$ cat config.mk
export PLATFORM = ihp-sg13g2
export DESIGN_NAME = usb_fs_packet_tx
export DESIGN_NICKNAME = d
export VERILOG_FILES = /design/src/rtl/usbdev_pkg.sv /design/src/rtl/usb_nrzi_stuff_enc.sv /design/src/rtl/usb_fs_packet_tx.sv
export SDC_FILE = /design/constraint.sdc
export NUM_CORES = 1
export LEC_CHECK = 0
export ABC_AREA = 0
export BUFFER_PORTS_ARGS = -buffer_cell sg13g2_buf_2
export CAP_MARGIN = 20
export CELL_PAD_IN_SITES_DETAIL_PLACEMENT = 2
export CELL_PAD_IN_SITES_GLOBAL_PLACEMENT = 2
export CORE_ASPECT_RATIO = 0.9
export CORE_MARGIN = 30
export CORE_UTILIZATION = 37
export CTS_BUF_LIST = sg13g2_buf_8
export CTS_CLUSTER_SIZE = 6
export DETAILED_ROUTE_END_ITERATION = 8
export PLACE_DENSITY_LB_ADDON = 0.1
export SYNTH_ARGS = -nofsm -noshare
export SYNTH_HDL_FRONTEND = slang
export SYNTH_SLANG_ARGS = --single-unit
$ cat constraint.sdc
create_clock -name clk -period 1.3 [get_ports clk]
set_input_delay 0.26 -clock clk [delete_from_list [all_inputs] [get_ports clk]]
set_output_delay 0.26 -clock clk [all_outputs]
set_load 0.01 [all_outputs]
$ cat src/rtl/usbdev_pkg.sv
// Shared definitions for the usbdev line-level transmit path: TX state
// encoding, SYNC pattern, J/K line mapping and PID byte values.
package usbdev_pkg;

    typedef enum logic [2:0] {
        IDLE,
        SYNC,
        DATA,
        STUFF,
        EOP_SE0,
        EOP_J,
        GAP
    } tx_state_e;

    // KJKJKJKK once NRZI-coded, sent LSB first.
    localparam logic [7:0] SYNC_PATTERN = 8'h80;

    localparam logic [1:0] LINE_SE0 = 2'b00;

    localparam logic [7:0] PID_OUT   = 8'hE1;
    localparam logic [7:0] PID_IN    = 8'h69;
    localparam logic [7:0] PID_SETUP = 8'h2D;
    localparam logic [7:0] PID_DATA0 = 8'hC3;
    localparam logic [7:0] PID_DATA1 = 8'h4B;
    localparam logic [7:0] PID_ACK   = 8'hD2;
    localparam logic [7:0] PID_NAK   = 8'h5A;

    // Map a logical J/K symbol onto {dp, dm}. Full speed: J = D+ high.
    // Low speed: J = D- high. K is always the inverse of J.
    function automatic logic [1:0] line_sym(input logic is_j, input logic low_speed);
        return (is_j ^ low_speed) ? 2'b10 : 2'b01;
    endfunction

endpackage

$ cat src/rtl/usb_nrzi_stuff_enc.sv
// NRZI encoder with bit-stuff run tracking. 'line' is the {dp,dm} value the
// line takes if bit_in is sent now; the level and run count commit on bit_tick.
module usb_nrzi_stuff_enc
    import usbdev_pkg::*;
#(
    parameter int STUFF_RUN = 6,
    parameter int LOW_SPEED = 0
) (
    input  logic       clk,
    input  logic       rst,
    input  logic       bit_in,
    input  logic       bit_tick,
    input  logic       clear,
    output logic       stuff_req,
    output logic [1:0] line
);

    localparam int CW = $clog2(STUFF_RUN + 1);

    logic [CW-1:0] run_cnt;
    logic          level_j;
    logic          next_j;

    // A 0 toggles the line level, a 1 holds it.
    assign next_j    = bit_in ? level_j : ~level_j;
    assign line      = line_sym(next_j, LOW_SPEED != 0);
    assign stuff_req = (run_cnt == CW'(STUFF_RUN));

    // Commit the NRZI level and the run of consecutive 1s per emitted bit.
    // NOTE: sequential state uses non-blocking assignments so every flop
    // samples pre-edge values regardless of block ordering.
    always_ff @(posedge clk or posedge rst) begin
        if (rst) begin
            run_cnt <= '0;
            level_j <= 1'b1;
        end else if (clear) begin
            run_cnt <= '0;
            level_j <= 1'b1;
        end else if (bit_tick) begin
            level_j <= next_j;
            run_cnt <= bit_in ? run_cnt + 1'b1 : '0;
        end
    end

endmodule

$ cat src/rtl/usb_fs_packet_tx.sv
// USB packet transmitter: byte handshake in, SYNC + stuffed NRZI data + EOP
// out on dp/dm with output enable. Every line symbol lasts OVERSAMPLE clocks
// and all outputs come straight from flops.
module usb_fs_packet_tx
    import usbdev_pkg::*;
#(
    parameter int OVERSAMPLE   = 4,
    parameter int LOW_SPEED    = 0,
    parameter int EOP_SE0_BITS = 2,
    parameter int GAP_BITS     = 2,
    parameter int STUFF_RUN    = 6
) (
    input  logic       clk,
    input  logic       rst,
    input  logic [7:0] in_data,
    input  logic       in_last,
    input  logic       in_valid,
    output logic       in_ready,
    output logic       dp,
    output logic       dm,
    output logic       oe,
    output logic       busy,
    output logic       underrun
);

    localparam int              PW         = $clog2(OVERSAMPLE);
    localparam logic [PW-1:0]   PHASE_LAST = PW'(OVERSAMPLE - 1);
    localparam logic [PW-1:0]   PHASE_PRE  = PW'(OVERSAMPLE - 2);
    localparam logic [7:0]      EOP_LAST   = 8'(EOP_SE0_BITS - 1);
    localparam logic [7:0]      GAP_LAST   = 8'(GAP_BITS - 1);
    localparam logic [1:0]      LINE_J     = line_sym(1'b1, LOW_SPEED != 0);

    tx_state_e     state, state_n;
    logic [PW-1:0] phase, phase_n;
    logic [7:0]    bit_cnt, bit_cnt_n;
    logic [7:0]    byte_q, byte_n;
    logic          last_q, last_n;
    logic          oe_n, busy_n, ready_n, underrun_n;
    logic [1:0]    line_n;

    logic          bit_tick;
    logic          boundary_pending;
    logic          next_bit;
    logic          enc_tick;
    logic          enc_clear;
    logic          stuff_req;
    logic [1:0]    enc_line;

    assign bit_tick = (state != IDLE) && (phase == PHASE_LAST);

    // The coming tick ends a byte with no stuff bit owed and more bytes
    // expected, so in_ready must be raised for exactly that tick cycle.
    assign boundary_pending = ((state == DATA) || (state == STUFF)) &&
                              (bit_cnt == 8'd7) && !stuff_req && !last_q;

    usb_nrzi_stuff_enc #(
        .STUFF_RUN (STUFF_RUN),
        .LOW_SPEED (LOW_SPEED)
    ) u_enc (
        .clk       (clk),
        .rst       (rst),
        .bit_in    (next_bit),
        .bit_tick  (enc_tick),
        .clear     (enc_clear),
        .stuff_req (stuff_req),
        .line      (enc_line)
    );

    // Select the bit that would be sent next; the FSM decides whether to use it.
    always_comb begin
        next_bit = 1'b0;
        case (state)
            IDLE:        next_bit = SYNC_PATTERN[0];
            SYNC:        next_bit = (bit_cnt == 8'd7) ? byte_q[0]
                                                      : SYNC_PATTERN[bit_cnt[2:0] + 3'd1];
            DATA, STUFF: begin
                if ((state == DATA) && stuff_req) next_bit = 1'b0;
                else if (bit_cnt != 8'd7)         next_bit = byte_q[bit_cnt[2:0] + 3'd1];
                else                              next_bit = in_data[0];
            end
            default:     next_bit = 1'b0;
        endcase
    end

    // Next-state, handshake and next-symbol logic; symbols change on bit ticks.
    // NOTE: every signal gets a default first so no path leaves one unassigned,
    // which would otherwise infer a latch.
    always_comb begin
        state_n    = state;
        phase_n    = (state == IDLE || bit_tick) ? '0 : phase + 1'b1;
        bit_cnt_n  = bit_cnt;
        byte_n     = byte_q;
        last_n     = last_q;
        oe_n       = oe;
        busy_n     = busy;
        ready_n    = 1'b0;
        underrun_n = 1'b0;
        line_n     = {dp, dm};
        enc_tick   = 1'b0;
        enc_clear  = 1'b0;

        case (state)
            IDLE: begin
                ready_n = 1'b1;
                if (in_valid && in_ready) begin
                    byte_n    = in_data;
                    last_n    = in_last;
                    state_n   = SYNC;
                    bit_cnt_n = 8'd0;
                    oe_n      = 1'b1;
                    busy_n    = 1'b1;
                    ready_n   = 1'b0;
                    enc_tick  = 1'b1;
                    line_n    = enc_line;
                end
            end

            SYNC: begin
                if (bit_tick) begin
                    enc_tick = 1'b1;
                    line_n   = enc_line;
                    if (bit_cnt == 8'd7) begin
                        state_n   = DATA;
                        bit_cnt_n = 8'd0;
                    end else begin
                        bit_cnt_n = bit_cnt + 8'd1;
                    end
                end
            end

            DATA, STUFF: begin
                if (!bit_tick) begin
                    ready_n = boundary_pending && (phase == PHASE_PRE);
                end else if ((state == DATA) && stuff_req) begin
                    state_n  = STUFF;
                    enc_tick = 1'b1;
                    line_n   = enc_line;
                end else if (bit_cnt != 8'd7) begin
                    state_n   = DATA;
                    bit_cnt_n = bit_cnt + 8'd1;
                    enc_tick  = 1'b1;
                    line_n    = enc_line;
                end else if (last_q) begin
                    state_n   = EOP_SE0;
                    bit_cnt_n = 8'd0;
                    line_n    = LINE_SE0;
                end else if (in_valid && in_ready) begin
                    byte_n    = in_data;
                    last_n    = in_last;
                    state_n   = DATA;
                    bit_cnt_n = 8'd0;
                    enc_tick  = 1'b1;
                    line_n    = enc_line;
                end else begin
                    // Source ran dry mid-packet: truncate with an EOP.
                    underrun_n = 1'b1;
                    state_n    = EOP_SE0;
                    bit_cnt_n  = 8'd0;
                    line_n     = LINE_SE0;
                end
            end

            EOP_SE0: begin
                if (bit_tick) begin
                    if (bit_cnt == EOP_LAST) begin
                        state_n = EOP_J;
                        line_n  = LINE_J;
                    end else begin
                        bit_cnt_n = bit_cnt + 8'd1;
                    end
                end
            end

            EOP_J: begin
                if (bit_tick) begin
                    state_n   = GAP;
                    bit_cnt_n = 8'd0;
                    oe_n      = 1'b0;
                    enc_clear = 1'b1;
                end
            end

            GAP: begin
                if (bit_tick) begin
                    if (bit_cnt == GAP_LAST) begin
                        state_n = IDLE;
                        busy_n  = 1'b0;
                        ready_n = 1'b1;
                    end else begin
                        bit_cnt_n = bit_cnt + 8'd1;
                    end
                end
            end

            default: state_n = IDLE;
        endcase
    end

    // State and output registers; reset parks the line at idle J, undriven.
    always_ff @(posedge clk or posedge rst) begin
        if (rst) begin
            state    <= IDLE;
            phase    <= '0;
            bit_cnt  <= 8'd0;
            byte_q   <= 8'd0;
            last_q   <= 1'b0;
            oe       <= 1'b0;
            busy     <= 1'b0;
            in_ready <= 1'b0;
            underrun <= 1'b0;
            {dp, dm} <= LINE_J;
        end else begin
            state    <= state_n;
            phase    <= phase_n;
            bit_cnt  <= bit_cnt_n;
            byte_q   <= byte_n;
            last_q   <= last_n;
            oe       <= oe_n;
            busy     <= busy_n;
            in_ready <= ready_n;
            underrun <= underrun_n;
            {dp, dm} <= line_n;
        end
    end

endmodule

$ cat ihp-sg13g2_excerpts/config.mk
# Some lines of ihp-sg13g2/config.mk
# The design's config.mk overrides what is set with ?=.
export DONT_USE_CELLS += \
sg13g2_lgcp_1 \
sg13g2_sighold \
sg13g2_slgcp_1 \
sg13g2_dfrbp_2
export IO_PLACER_V ?= Metal2
export IO_PLACER_H ?= Metal3
export MIN_ROUTING_LAYER    ?= Metal2
export MAX_ROUTING_LAYER    ?= Metal5
$ cat ihp-sg13g2_excerpts/tech.lef
# Some lines of ihp-sg13g2/lef/sg13g2_tech.lef
LAYER Metal2
  TYPE ROUTING ;
  DIRECTION VERTICAL ;
  PITCH 0.48 ;
  WIDTH 0.20 ;
END Metal2
LAYER Metal3
  TYPE ROUTING ;
  DIRECTION HORIZONTAL ;
  PITCH 0.42 ;
  WIDTH 0.20 ;
END Metal3
LAYER Metal4
  TYPE ROUTING ;
  DIRECTION VERTICAL ;
  PITCH 0.48 ;
  WIDTH 0.20 ;
END Metal4
LAYER Metal5
  TYPE ROUTING ;
  DIRECTION HORIZONTAL ;
  PITCH 0.42 ;
  WIDTH 0.20 ;
END Metal5
# Some lines of ihp-sg13g2/lef/sg13g2_stdcell.lef
SITE CoreSite
  CLASS CORE ;
  SIZE 0.48 BY 3.78 ;
END CoreSite
$ cat ihp-sg13g2_excerpts/setRC.tcl
# Some lines of ihp-sg13g2/setRC.tcl
# kohm/um and pF/um, for estimates until the routed wires are extracted.
set_layer_rc -layer Metal2 -resistance 2.53519E-03 -capacitance 1.69121E-04
set_layer_rc -layer Metal3 -resistance 1.54329E-03 -capacitance 1.82832E-04
set_layer_rc -layer Metal4 -resistance 6.31424E-04 -capacitance 1.66454E-04
set_layer_rc -layer Metal5 -resistance 6.84051E-04 -capacitance 8.57431E-05
set_wire_rc -signal -resistance 2.07259E-03 -capacitance 1.73072E-04
set_wire_rc -clock -resistance 2.48603E-03 -capacitance 1.44812E-04
$ cat ihp-sg13g2_excerpts/cells.lib
/* Parts of the Liberty data used for synthesis and timing (excerpt, values as in the source).
   Cells: for some kinds of gate, the type with the most instances after synthesis of the first run.
   It also covers part of the worst setup path after synthesis of the first run. Some of that path's
   arcs have their delay table, with only the index points near the path's slews and loads. Where
   several tables fit an arc's edges, the slowest sets its delay; tables that set no delay on this
   path are left out. Further tables are examples, with their first few index points only. Other
   cells, attributes and tables are omitted. */
/* ihp-sg13g2/lib/sg13g2_stdcell_typ_1p20V_25C.lib */
library (sg13g2_stdcell_typ_1p20V_25C) {
  delay_model : table_lookup;
  capacitive_load_unit (1,pf);
  leakage_power_unit : "1pW";
  time_unit : "1ns";
  voltage_unit : "1V";
  nom_temperature : 25;
  nom_voltage : 1.2;
  operating_conditions (sg13g2_stdcell_typ_1p20V_25C) {
    process : 1;
    temperature : 25;
    voltage : 1.2;
  }
  power_lut_template (POWER_7x7ds1) {
    variable_1 : input_transition_time;
    variable_2 : total_output_net_capacitance;
  }
  lu_table_template (TIMING_DELAY_7x7ds1) {
    variable_1 : input_net_transition;
    variable_2 : total_output_net_capacitance;
  }
  power_lut_template (passive_POWER_7x1ds1) {
    variable_1 : input_transition_time;
  }
  cell (sg13g2_a221oi_1) {
    area : 14.5152;
    pin (Y) {
      direction : "output";
      function : "!((A1*A2)+(B1*B2)+C1)";
      max_capacitance : 0.3;
      timing () {
        related_pin : "B2";
        timing_sense : negative_unate;
        timing_type : combinational;
        when : "(A1 * !A2 * B1 * !C1)";
        cell_rise (TIMING_DELAY_7x7ds1) {
          index_1 ("0.0186, 0.0966");
          index_2 ("0.001, 0.0234, 0.039");
          values ( \
            "0.107336, 0.3069, 0.444153", \
            "0.136267, 0.33759, 0.475176" \
          );
        }
      }
    }
    pin (A1) {
      direction : "input";
      capacitance : 0.00296655;
    }
    pin (A2) {
      direction : "input";
      capacitance : 0.00300247;
    }
    pin (B1) {
      direction : "input";
      capacitance : 0.00292453;
    }
    pin (B2) {
      direction : "input";
      capacitance : 0.00302059;
    }
    pin (C1) {
      direction : "input";
      capacitance : 0.0028559;
    }
  }
  cell (sg13g2_dfrbpq_1) {
    area : 48.9888;
    cell_leakage_power : 510.516;
    pin (Q) {
      direction : "output";
      function : "IQ";
      max_capacitance : 0.3;
      timing () {
        related_pin : "CLK";
        timing_sense : non_unate;
        timing_type : rising_edge;
        cell_fall (TIMING_DELAY_7x7ds1) {
          index_1 ("0.0186, 0.0966");
          index_2 ("0.001, 0.0234");
          values ( \
            "0.154285, 0.209118", \
            "0.191894, 0.246853" \
          );
        }
      }
    }
    pin (CLK) {
      direction : "input";
      capacitance : 0.00276968;
      internal_power () {
        rise_power (passive_POWER_7x1ds1) {
          index_1 ("0.0186, 0.0966, 0.174");
          values ( \
            "0.0110468, 0.0106605, 0.0106869" \
          );
        }
      }
    }
    pin (D) {
      direction : "input";
      capacitance : 0.00141962;
    }
    pin (RESET_B) {
      direction : "input";
      capacitance : 0.00508666;
    }
    ff (IQ,IQN) {
      clear : "RESET_B'";
      clocked_on : "CLK";
      next_state : "D";
    }
  }
  cell (sg13g2_mux2_1) {
    area : 18.144;
    pin (X) {
      direction : "output";
      function : "(!S*A0)+(S*A1)";
      max_capacitance : 0.3;
      timing () {
        related_pin : "S";
        timing_sense : negative_unate;
        timing_type : combinational;
        when : "(A0 * !A1)";
        cell_rise (TIMING_DELAY_7x7ds1) {
          index_1 ("0.0186, 0.0966, 0.174, 0.3294");
          index_2 ("0.001, 0.0234, 0.039");
          values ( \
            "0.115562, 0.184804, 0.228487", \
            "0.148863, 0.218209, 0.261906", \
            "0.169573, 0.238893, 0.282511", \
            "0.198968, 0.268352, 0.312032" \
          );
        }
      }
    }
    pin (A0) {
      direction : "input";
      capacitance : 0.00278055;
    }
    pin (A1) {
      direction : "input";
      capacitance : 0.00288461;
    }
    pin (S) {
      direction : "input";
      capacitance : 0.00505031;
    }
  }
  cell (sg13g2_nand2_1) {
    area : 7.2576;
    cell_leakage_power : 81.2456;
    pin (Y) {
      direction : "output";
      function : "!(A*B)";
      max_capacitance : 0.3;
    }
    pin (A) {
      direction : "input";
      capacitance : 0.00288593;
    }
    pin (B) {
      direction : "input";
      capacitance : 0.00297812;
    }
  }
  cell (sg13g2_nand2_2) {
    area : 10.8864;
    pin (Y) {
      direction : "output";
      function : "!(A*B)";
      max_capacitance : 0.6;
      timing () {
        related_pin : "A";
        timing_sense : negative_unate;
        timing_type : combinational;
        cell_fall (TIMING_DELAY_7x7ds1) {
          index_1 ("0.174, 0.3294");
          index_2 ("0.001, 0.0468");
          values ( \
            "0.0604594, 0.205843", \
            "0.0763355, 0.262417" \
          );
        }
      }
      timing () {
        related_pin : "B";
        timing_sense : negative_unate;
        timing_type : combinational;
        cell_fall (TIMING_DELAY_7x7ds1) {
          index_1 ("0.0966, 0.174");
          index_2 ("0.001, 0.0468");
          values ( \
            "0.0573555, 0.170153", \
            "0.0707263, 0.201703" \
          );
        }
      }
    }
    pin (A) {
      direction : "input";
      capacitance : 0.00559162;
    }
    pin (B) {
      direction : "input";
      capacitance : 0.00571313;
    }
  }
  cell (sg13g2_nor2_1) {
    area : 7.2576;
    cell_leakage_power : 82.9235;
    pin (Y) {
      direction : "output";
      function : "!(A+B)";
      max_capacitance : 0.3;
    }
    pin (A) {
      direction : "input";
      capacitance : 0.00304068;
    }
    pin (B) {
      direction : "input";
      capacitance : 0.00291906;
    }
  }
  cell (sg13g2_nor3_2) {
    area : 16.3296;
    pin (Y) {
      direction : "output";
      function : "!(A+B+C)";
      max_capacitance : 0.6;
      timing () {
        related_pin : "B";
        timing_sense : negative_unate;
        timing_type : combinational;
        cell_rise (TIMING_DELAY_7x7ds1) {
          index_1 ("0.0186, 0.0966, 0.174");
          index_2 ("0.001, 0.0468");
          values ( \
            "0.0646975, 0.269395", \
            "0.0892436, 0.298488", \
            "0.103805, 0.324675" \
          );
        }
      }
    }
    pin (A) {
      direction : "input";
      capacitance : 0.00575969;
    }
    pin (B) {
      direction : "input";
      capacitance : 0.0057518;
    }
    pin (C) {
      direction : "input";
      capacitance : 0.00557185;
    }
  }
  cell (sg13g2_o21ai_1) {
    area : 9.072;
    cell_leakage_power : 126.64;
    pin (Y) {
      direction : "output";
      function : "!((A1+A2)*B1)";
      max_capacitance : 0.3;
      internal_power () {
        related_pin : "B1";
        rise_power (POWER_7x7ds1) {
          index_1 ("0.0186, 0.0966");
          index_2 ("0.001, 0.0234");
          values ( \
            "0.00172614, 0.00224959", \
            "0.00156982, 0.00200902" \
          );
        }
      }
    }
    pin (A1) {
      direction : "input";
      capacitance : 0.00337155;
    }
    pin (A2) {
      direction : "input";
      capacitance : 0.0033406;
    }
    pin (B1) {
      direction : "input";
      capacitance : 0.00320963;
    }
  }
  cell (sg13g2_or4_1) {
    area : 14.5152;
    pin (X) {
      direction : "output";
      function : "(A+B+C+D)";
      max_capacitance : 0.3;
      timing () {
        related_pin : "C";
        timing_sense : positive_unate;
        timing_type : combinational;
        cell_fall (TIMING_DELAY_7x7ds1) {
          index_1 ("0.0186, 0.0966, 0.174");
          index_2 ("0.001, 0.0234");
          values ( \
            "0.166238, 0.252877", \
            "0.191865, 0.279143", \
            "0.213231, 0.301363" \
          );
        }
      }
    }
    pin (A) {
      direction : "input";
      capacitance : 0.00258785;
    }
    pin (B) {
      direction : "input";
      capacitance : 0.00249715;
    }
    pin (C) {
      direction : "input";
      capacitance : 0.00246439;
    }
    pin (D) {
      direction : "input";
      capacitance : 0.00238229;
    }
  }
}
== Cells and area after synthesis of the first run, for the excerpt's cell types ==
Instances and area
  dfrbpq_1: count 32, area of all instances 1567.6 um^2
  o21ai_1: count 29, area of all instances 263.1 um^2
  nand2_1: count 19, area of all instances 137.9 um^2
  nor2_1: count 14, area of all instances 101.6 um^2
  mux2_1: count 13, area of all instances 235.9 um^2
  a221oi_1: count 4, area of all instances 58.1 um^2
  or4_1: count 4, area of all instances 58.1 um^2
  nor3_2: count 3, area of all instances 49.0 um^2
  nand2_2: count 2, area of all instances 21.8 um^2
  other types (21): count 98, area of all instances 1034.1 um^2
  total: count 218, area of all instances 3527.1 um^2

== Cell delays on the worst setup path before layout of the first run ==
No wires, ideal clock.
Start of the path
  path kind: register -> register
  launch clock arrival: 0.0000 ns
Arc by arc
  dfrbpq_1: timing arc CLK -> Q, edges rise -> fall, input transition 0.0000 ns, load 0.0227 pF, arc delay 0.1985 ns, arrival at the output 0.1985 ns
  or4_1: timing arc C -> X, edges fall -> fall, input transition 0.0768 ns, load 0.0114 pF, arc delay 0.2258 ns, arrival at the output 0.4242 ns
  nor3_2: timing arc B -> Y, edges fall -> rise, input transition 0.0689 ns, load 0.0090 pF, arc delay 0.1170 ns, arrival at the output 0.5413 ns
  nand2_2: timing arc B -> Y, edges rise -> fall, input transition 0.1029 ns, load 0.0058 pF, arc delay 0.0704 ns, arrival at the output 0.6117 ns
  a221oi_1: timing arc B2 -> Y, edges fall -> rise, input transition 0.0458 ns, load 0.0088 pF, arc delay 0.1871 ns, arrival at the output 0.7988 ns
  nand2_2: timing arc A -> Y, edges rise -> fall, input transition 0.1787 ns, load 0.0400 pF, arc delay 0.1859 ns, arrival at the output 0.9847 ns
  mux2_1: timing arc S -> X, edges fall -> rise, input transition 0.1505 ns, load 0.0014 pF, arc delay 0.1646 ns, arrival at the output 1.1492 ns
At the end point
  arrival time: 1.1492 ns
  data required time: 1.1817 ns
  setup slack: 0.0325 ns

==> results of run 1 <==
## sequential cells by signal, indices dropped and copies added, names as in the netlist
register,count
bit_cnt,8
busy,1
byte_q,8
dm,1
dp,1
in_ready,1
last_q,1
oe,1
phase,2
state,3
u_enc.level_j,1
u_enc.run_cnt,3
underrun,1
## how the worst min path moves through the flow
stage,start,end,slack [ps],cells past startpoint
after detailed placement,busy$_DFFE_PP0P_,busy$_DFFE_PP0P_,310,2
final,in_last,last_q$_DFFE_PP0P_,260,3
after CTS,in_last,last_q$_DFFE_PP0P_,250,3
after global routing,in_data[7],byte_q[7]$_DFFE_PP0P_,270,2
after global placement,oe$_DFFE_PP0P_,oe$_DFFE_PP0P_,300,2
after floorplan,phase[0]$_DFF_PP0_,phase[0]$_DFF_PP0_,280,1
## report_power, final
part | internal (W) | switching [W]
Combinational | 0.0000154 | 0.0000202
Clock | 0.000507 | 0.000298
Sequential | 0.00128 | 0.00000102
## cell type report
| type | count | area (µm²) |
|---|---|---|
| Clock buffer | 9 | 212 |
| Fill cell | 613 | 4700 |
| Inverter | 11 | 59.9 |
| Multi-Input combinational cell | 169 | 1870 |
| Sequential cell | 32 | 1580 |
| Timing Repair Buffer | 98 | 853 |
## placed cells by master, fill, tap and decap left out, types with 6 or more instances in the layout
cell	n
nand3b_1	6
a21oi_1	7
nor3_2	6
inv_1	11
mux2_1	13
nor2_1	12
buf_1	61
o21ai_1	29
dfrbpq_1	25
nand2b_1	6
dfrbpq_2	7
nor3_1	6
nand2_1	16
buf_8	13
buf_2	30
nand3_1	13
## through the flow
step / total power, W / setup TNS, ps / hold slack, ps / area, µm²
3_5_place_dp: 0.00132 / -1200 / 310 / 4060
3_3_place_gp: 0.00132 / -61.9 / 295 / 4060
5_1_grt: 0.00216 / -3290 / 269 / 4570
4_1_cts: 0.00213 / -143 / 253 / 4450
2_1_floorplan: 0.00130 / 0 / 284 / 3530
6_report: 0.00212 / -1390 / 262 / 4570
## cell families after synthesis
family	Yosys count
compound gates	50
simple gates	102
buf+inv	17
flops	32
mux	13
xor+xnor	4
## critical path: stages, from the launching register on
cell	delay [ps]
dfrbpq_2	200
buf_1	90
or4_1	130
nor4_2	60
o21ai_1	220
nand4_1	210
buf_1	120
or4_1	210
a21oi_2	60
## timing repair
action,4_1_cts,5_1_grt
setup endpoints to repair,19,25
hold buffers,0,0
setup buffers,14,13
pin swaps,17,22
resized for setup,16,13
## per-layer routing
layer	track usage (%)	vias up	part of all wire [%]
Metal2	14.1	998	60
Metal4	0	0	0.29
Metal1	-	1013	-
Metal3	7.51	12	40
Metal5	0	-	0
==> metrics, run 1 <==
pins over their fanout limit 0; maximum buffer depth of the clock tree 2; Vias 2023; worst setup path end bit_cnt[7]$_DFFE_PP0P_; Metal2 Wirelength 5.84 mm; Setup crit end kind flip-flop; # Taps 0; wire per inst 30.6 µm; Post-Synthesis Cells 218; Syn Nets 230; xor and xnor area share after synthesis 1.65%; vias in the first global route 2153; R2R depth 8; R2R Setup Slk -100 ps; Nets 333; Compound-Gate Fraction of Synth Area 13.8%; top post-synthesis cells by area dfrbpq_1, o21ai_1, mux2_1; share of the synthesized area in the top cell type 44.4%; Max Clock Skew 3.23 ps; # IOs 18; die extent in y 153 µm; FF+latch count, synth 32; Slew Limit Fails 0; Seq/Total Area, Yosys 44.4%; Clock Pin Slew Worst Setup and Hold Paths 30 ps; input/output buffers 17; root buf cell buf_8; mux contribution to synthesized area 6.69%; Chip Width 163 µm; Mapped Area 3530 µm²; FF-to-FF Start bit_cnt[3]$_DFFE_PP0P_; leakage power 312 nW; hpwl dp 6.93 mm; combinational family with the most area after synthesis simple AND/OR/NAND/NOR gates; violated checks setup timing; Post-synth top cells dfrbpq_1, o21ai_1, nand2_1; Max Cap Violations 0; worst r2r dst bit_cnt[7]$_DFFE_PP0P_; pwr dens 464 nW/µm²; routability cong. 0.475; initial core utilization 38.0%; final worst setup slack -102 ps; cell taking the most area after synthesis dfrbpq_1; all-layer global routing usage 5.24%; DRT Pass-1 Iters 4; dpl cells 287; DR vias/cell 6.34; Max Clk Rate 713 MHz; Netlist cell types 30; initial antenna violation count 0; status finished with violations; DR DRC count 0; yosys warns 1; grt total ovfl 0; Post-Layout Cell Count 319; top_reg_cell synth dfrbpq_1; beginning of the critical path bit_cnt[3]$_DFFE_PP0P_; H-tree lvl count 3; Iter 0 DRT Violations 118; worst rel slew slack 89.1%; number of diodes 0; antenna-violating nets left 0; DIE AREA 24900 µm²; # clock sinks 32; CTS tree built; WL Metal4 28 µm; most common cell in the netlist dfrbpq_1; Final min period 1400 ps; Critical Path Source Type flip-flop; Layout area overhead 29.6%; drt total wl 9.77 mm; final setup violation count 25; critical-path maximum fanout 5; CTS Buf Count 9; Tcrit/Tclk final 108%; worst path required time 1350 ps; type of the worst min-delay path input port to flip-flop; pre-CTS setup slack -188 ps; CORE AREA 9280 µm²; WS Path Type flip-flop to flip-flop; row cnt 24; worst-skew pair later-pin latency 170 ps; largest net degree at the start of global routing 9; Tightest Pin Transition 274 ps; Metal3 WL 3.90 mm; Core Util, Final 49.3%; global-route wire length before repair 14.9 mm; fraction of layout instances using a drive strength above 1 24.1%; crit path DAT 1450 ps; Avg Inst Size Synth 16.2 µm²; simple-gate portion of the synthesized area 28.1%; peak ir drop on the vdd network 6.15 mV; Final Hold Vio Count 0; RSZ-0062 raised after global routing yes
Power figures use the tool's default switching activity.
==> run 2: changes to the inputs <==
SETUP_SLACK_MARGIN = 0.2   (was not set)
==> metrics, run 2 (synthesis results as in run 1) <==
register area 1580 µm²; RSZ-0062 raised after global routing yes; vias in the first global route 2168; Final min period 1350 ps; die extent in y 153 µm; type of the worst min-delay path input port to flip-flop; most frequent cells in the layout buf_1, buf_2, o21ai_1; Hold Path Origin in_data[6]; CTS Buf Count 9; drt total wl 9.67 mm; slowest stage cell, crit path dfrbpq_2; initial core utilization 38.0%; routability cong. 0.480; violated checks setup timing; Clock Pin Slew Worst Setup and Hold Paths 30 ps; row cnt 24; pins over their fanout limit 0; CTS tree built; # clock sinks 32; Tightest Pin Transition 247 ps; WP depth 7; Vias 2031; FF-to-FF Start bit_cnt[0]$_DFFE_PP0P_; Nets 320; root buf cell buf_8; DR vias/cell 6.49; crit path DAT 1410 ps; final worst setup slack -53.9 ps; Final Hold Slack 284 ps; Tcrit/Tclk final 104%; maximum buffer depth of the clock tree 2; final setup violation count 17; worst rel slew slack 90.1%; CORE AREA 9280 µm²; worst-skew pair later-pin latency 170 ps; wire per inst 30.9 µm; initial antenna violation count 0; DR DRC count 0; Core Util, Final 49.0%; number of diodes 0; Top delay family on crit path simple AND/OR/NAND/NOR gates; Max Cap Violations 0; WS Path Type flip-flop to flip-flop; grt total ovfl 0; max incr delay on CP 230 ps; # Taps 0; Chip Width 163 µm; biggest regs bit_cnt: 8 flops, byte_q: 8 flops; global-route wire length before repair 14.6 mm; # IOs 18; final setup TNS -550 ps; R2R depth 7; Fillers 621; fraction of layout instances using a drive strength above 1 25.6%; CP Buf/Inv Count 1; area of the multi-input gates 1870 µm²; Hold Path Depth 2; all-layer global routing usage 5.20%; pwr dens 477 nW/µm²; Iter 0 DRT Violations 132; Final Hold Vio Count 0; hpwl dp 6.76 mm; antenna-violating nets left 0; worst path required time 1350 ps; Critical Path Source Type flip-flop; worst path cell trace nand3_1 -> nor3_2 -> nand2_2 -> a221oi_1 -> nand2_2 -> buf_8 -> mux2_1; Max Clock Skew 4.61 ps; Slew Limit Fails 0; input/output buffers 17; DRT Pass-1 Iters 4; H-tree lvl count 3; Most Frequent Cell on Critical Path nand2_2; critical-path maximum fanout 8; status finished with violations; Setup crit end kind flip-flop; DIE AREA 24900 µm²; leakage power 312 nW; commonest non-fill, non-tap cell in the layout buf_1; Max Clk Rate 739 MHz; beginning of the critical path bit_cnt[0]$_DFFE_PP0P_; Layout area overhead 28.8%; peak ir drop on the vdd network 6.41 mV; largest net degree at the start of global routing 9
run 2: changes by cell type in the layout (fill, tap and decap cells not counted):
cell | previous run | this run
buf_8 | 13 | 15
buf_1 | 61 | 46
nand2_1 | 16 | 14
buf_2 | 30 | 31
nand2_2 | 5 | 7
inv_1 | 11 | 18
nor3_1 | 6 | 7
nor3_2 | 6 | 5
buf_4 | 3 | 2
run 2: report_power, final:
group / internal (W) / total [W] / switching, W
Clock: 0.000524 / 0.000853 / 0.000329
Sequential: 0.00128 / 0.00128 / 0.00000112
Combinational: 0.0000164 / 0.0000357 / 0.0000193
Total: 0.00182 / 0.00217 / 0.000349
run 2: final cells by class:
class                   count  area share (%)
repair buffers             85            17.3
inverters                  11            1.32
clock inverters             7           0.839
clock buffers               9            4.67
flip-flops and latches     32            34.8
multi-input cells         169            41.1
run 2: path summary, 6_finish.rpt:
path / slack, ps / endpoint
min in group asynchronous: 440 / underrun$_DFF_PP0_
hold reg to reg: 320 / oe$_DFFE_PP0P_
setup / recovery: -50 / byte_q[5]$_DFFE_PP0P_
setup reg to reg: -50 / byte_q[5]$_DFFE_PP0P_
max in group asynchronous: 550 / dm$_DFFE_PP0P_
hold / removal: 280 / byte_q[6]$_DFFE_PP0P_
run 2: per-layer routing:
layer	track usage (%)	wire length, µm	up-vias
Metal3	8.16	4170	33
Metal1	-	-	1000
Metal5	0	0	-
Metal4	0	207	0
Metal2	13.1	5290	998
run 2: repair_timing:
item,4_1_cts,5_1_grt
hold buffers,0,0
gates resized for setup,21,13
pin swaps,24,18
setup buffers,12,12
endpoints found under the hold margin,0,0
setup endpoints to repair,28,30
run 2: worst register-to-register path, stage by stage, from the launching register on:
cell      delay [ps]
dfrbpq_2         230
nand3_1          190
nor3_2           170
nand2_2           80
a221oi_1         210
nand2_2          100
buf_8            100
mux2_1           140
run 2: through the flow:
stage	cells	setup WS [ps]	instance area [µm²]	total power (W)
after floorplan	218	92.7	3550	0.00130
after global placement	273	-4.26	3960	0.00132
after detailed placement	273	-95.8	3960	0.00132
after CTS	301	11.7	4390	0.00218
after global routing	313	-150	4540	0.00223
final	313	-53.9	4540	0.00217
==> run 3: changes to the inputs <==
TNS_END_PERCENT = 5   (was not set)
==> metrics, run 3 (synthesis results as in run 1) <==
number of diodes 0; RSZ-0062 raised after global routing yes; Fillers 626; # clock sinks 32; Metal3 WL 3.87 mm; pins over their fanout limit 0; commonest non-fill, non-tap cell in the layout buf_1; Slew Limit Fails 0; largest net degree at the start of global routing 9; hpwl dp 6.91 mm; wire per inst 30.0 µm; critical-path maximum fanout 5; Final Hold Vio Count 0; routability cong. 0.475; Tcrit/Tclk final 104%; biggest regs bit_cnt: 8 flops, byte_q: 8 flops; Metal2 Wirelength 4.93 mm; row cnt 24; dpl cells 273; Layout area overhead 23.4%; input/output buffers 17; Tightest Pin Transition 254 ps; Chip Width 163 µm; final worst setup slack -49.5 ps; die extent in y 153 µm; most frequent cells in the layout buf_1, buf_2, o21ai_1; status finished with violations; Critical Path Source Type flip-flop; Setup crit end kind flip-flop; register area 1580 µm²; area of the multi-input gates 1860 µm²; # Taps 0; crit path DAT 1400 ps; all-layer global routing usage 4.84%; WL Metal4 106 µm; Max Cap Violations 0; antenna-violating nets left 0; DR vias/cell 6.35; H-tree lvl count 3; grt total ovfl 0; Final Hold Slack 281 ps; Clock Pin Slew Worst Setup and Hold Paths 30 ps; CTS Buf Count 9; fraction of layout instances using a drive strength above 1 25.6%; R2R depth 7; maximum buffer depth of the clock tree 2; initial antenna violation count 0; WS Path Type flip-flop to flip-flop; final setup violation count 15; worst-skew pair later-pin latency 170 ps; worst path required time 1350 ps; global-route wire length before repair 13.6 mm; pwr dens 493 nW/µm²; R2R Setup Slk -50 ps; DRT Pass-1 Iters 6; Final min period 1350 ps; final setup TNS -185 ps; Nets 305; CTS tree built; violated checks setup timing; CORE AREA 9280 µm²; leakage power 320 nW; peak ir drop on the vdd network 4.68 mV; Core Util, Final 46.9%; Max Clock Skew 2.23 ps; DR DRC count 0; type of the worst min-delay path input port to flip-flop; DIE AREA 24900 µm²; # IOs 18; drt total wl 8.92 mm; initial core utilization 38.0%; Post-Layout Cell Count 297; Iter 0 DRT Violations 131; Vias 1887; Hold Path Depth 2; vias in the first global route 2076; Max Clk Rate 741 MHz; root buf cell buf_8; worst rel slew slack 89.9%
run 3: area by class of cell:
| type | count | area share (%) |
|---|---|---|
| multi-input combinational | 169 | 42.8 |
| inverter | 11 | 1.42 |
| timing repair buffer | 70 | 13.7 |
| clock buffer | 9 | 4.88 |
| sequential | 32 | 36.4 |
| clock inverter | 6 | 0.751 |
run 3: per-stage QoR:
| step | instance area, µm² | total power, W | setup WS, ps |
|---|---|---|---|
| detailed placement | 3920 | 0.00132 | -84.8 |
| global route | 4350 | 0.00220 | -111 |
| CTS | 4270 | 0.00216 | -46.0 |
| floorplan | 3540 | 0.00130 | 92.7 |
| global placement | 3920 | 0.00132 | -31.2 |
| finish | 4350 | 0.00215 | -49.5 |
run 3: what timing repair did:
action / 4_1_cts / 5_1_grt
hold buffers: 0 / 0
pin swaps: 17 / 29
gates resized for setup: 15 / 11
gates cloned: 0 / 0
setup buffers: 5 / 4
endpoints found under the setup margin: 29 / 29
run 3: layer usage:
layer | vias to the layer above | global-route usage [%] | part of all wire (%)
Metal5 | - | 0 | 0
Metal4 | 0 | 0 | 1.2
Metal3 | 22 | 7.54 | 43
Metal2 | 898 | 12.3 | 55
Metal1 | 967 | - | -
run 3: power breakdown:
group          internal [W]   total, W  switching [W]
clock              0.000521   0.000833       0.000312
sequential          0.00128    0.00128    0.000000995
combinational     0.0000138  0.0000331      0.0000193
total               0.00181    0.00215       0.000332
run 3: worst max-delay path, cell delays in order (launching register included):
cell	delay [ps]
dfrbpq_2	190
nor4_2	210
a21o_1	170
a21oi_2	80
or4_1	290
buf_1	110
a21oi_1	70
mux2_1	110
run 3: path summary, 6_finish.rpt:
path | start | to
max | bit_cnt[4]$_DFFE_PP0P_ | u_enc.run_cnt[0]$_DFFE_PP0P_
min | in_data[7] | byte_q[7]$_DFFE_PP0P_
max reg2reg | bit_cnt[4]$_DFFE_PP0P_ | u_enc.run_cnt[0]$_DFFE_PP0P_
min reg2reg | oe$_DFFE_PP0P_ | oe$_DFFE_PP0P_
max in group asynchronous | rst | phase[0]$_DFF_PP0_
min in group asynchronous | rst | bit_cnt[3]$_DFFE_PP0P_
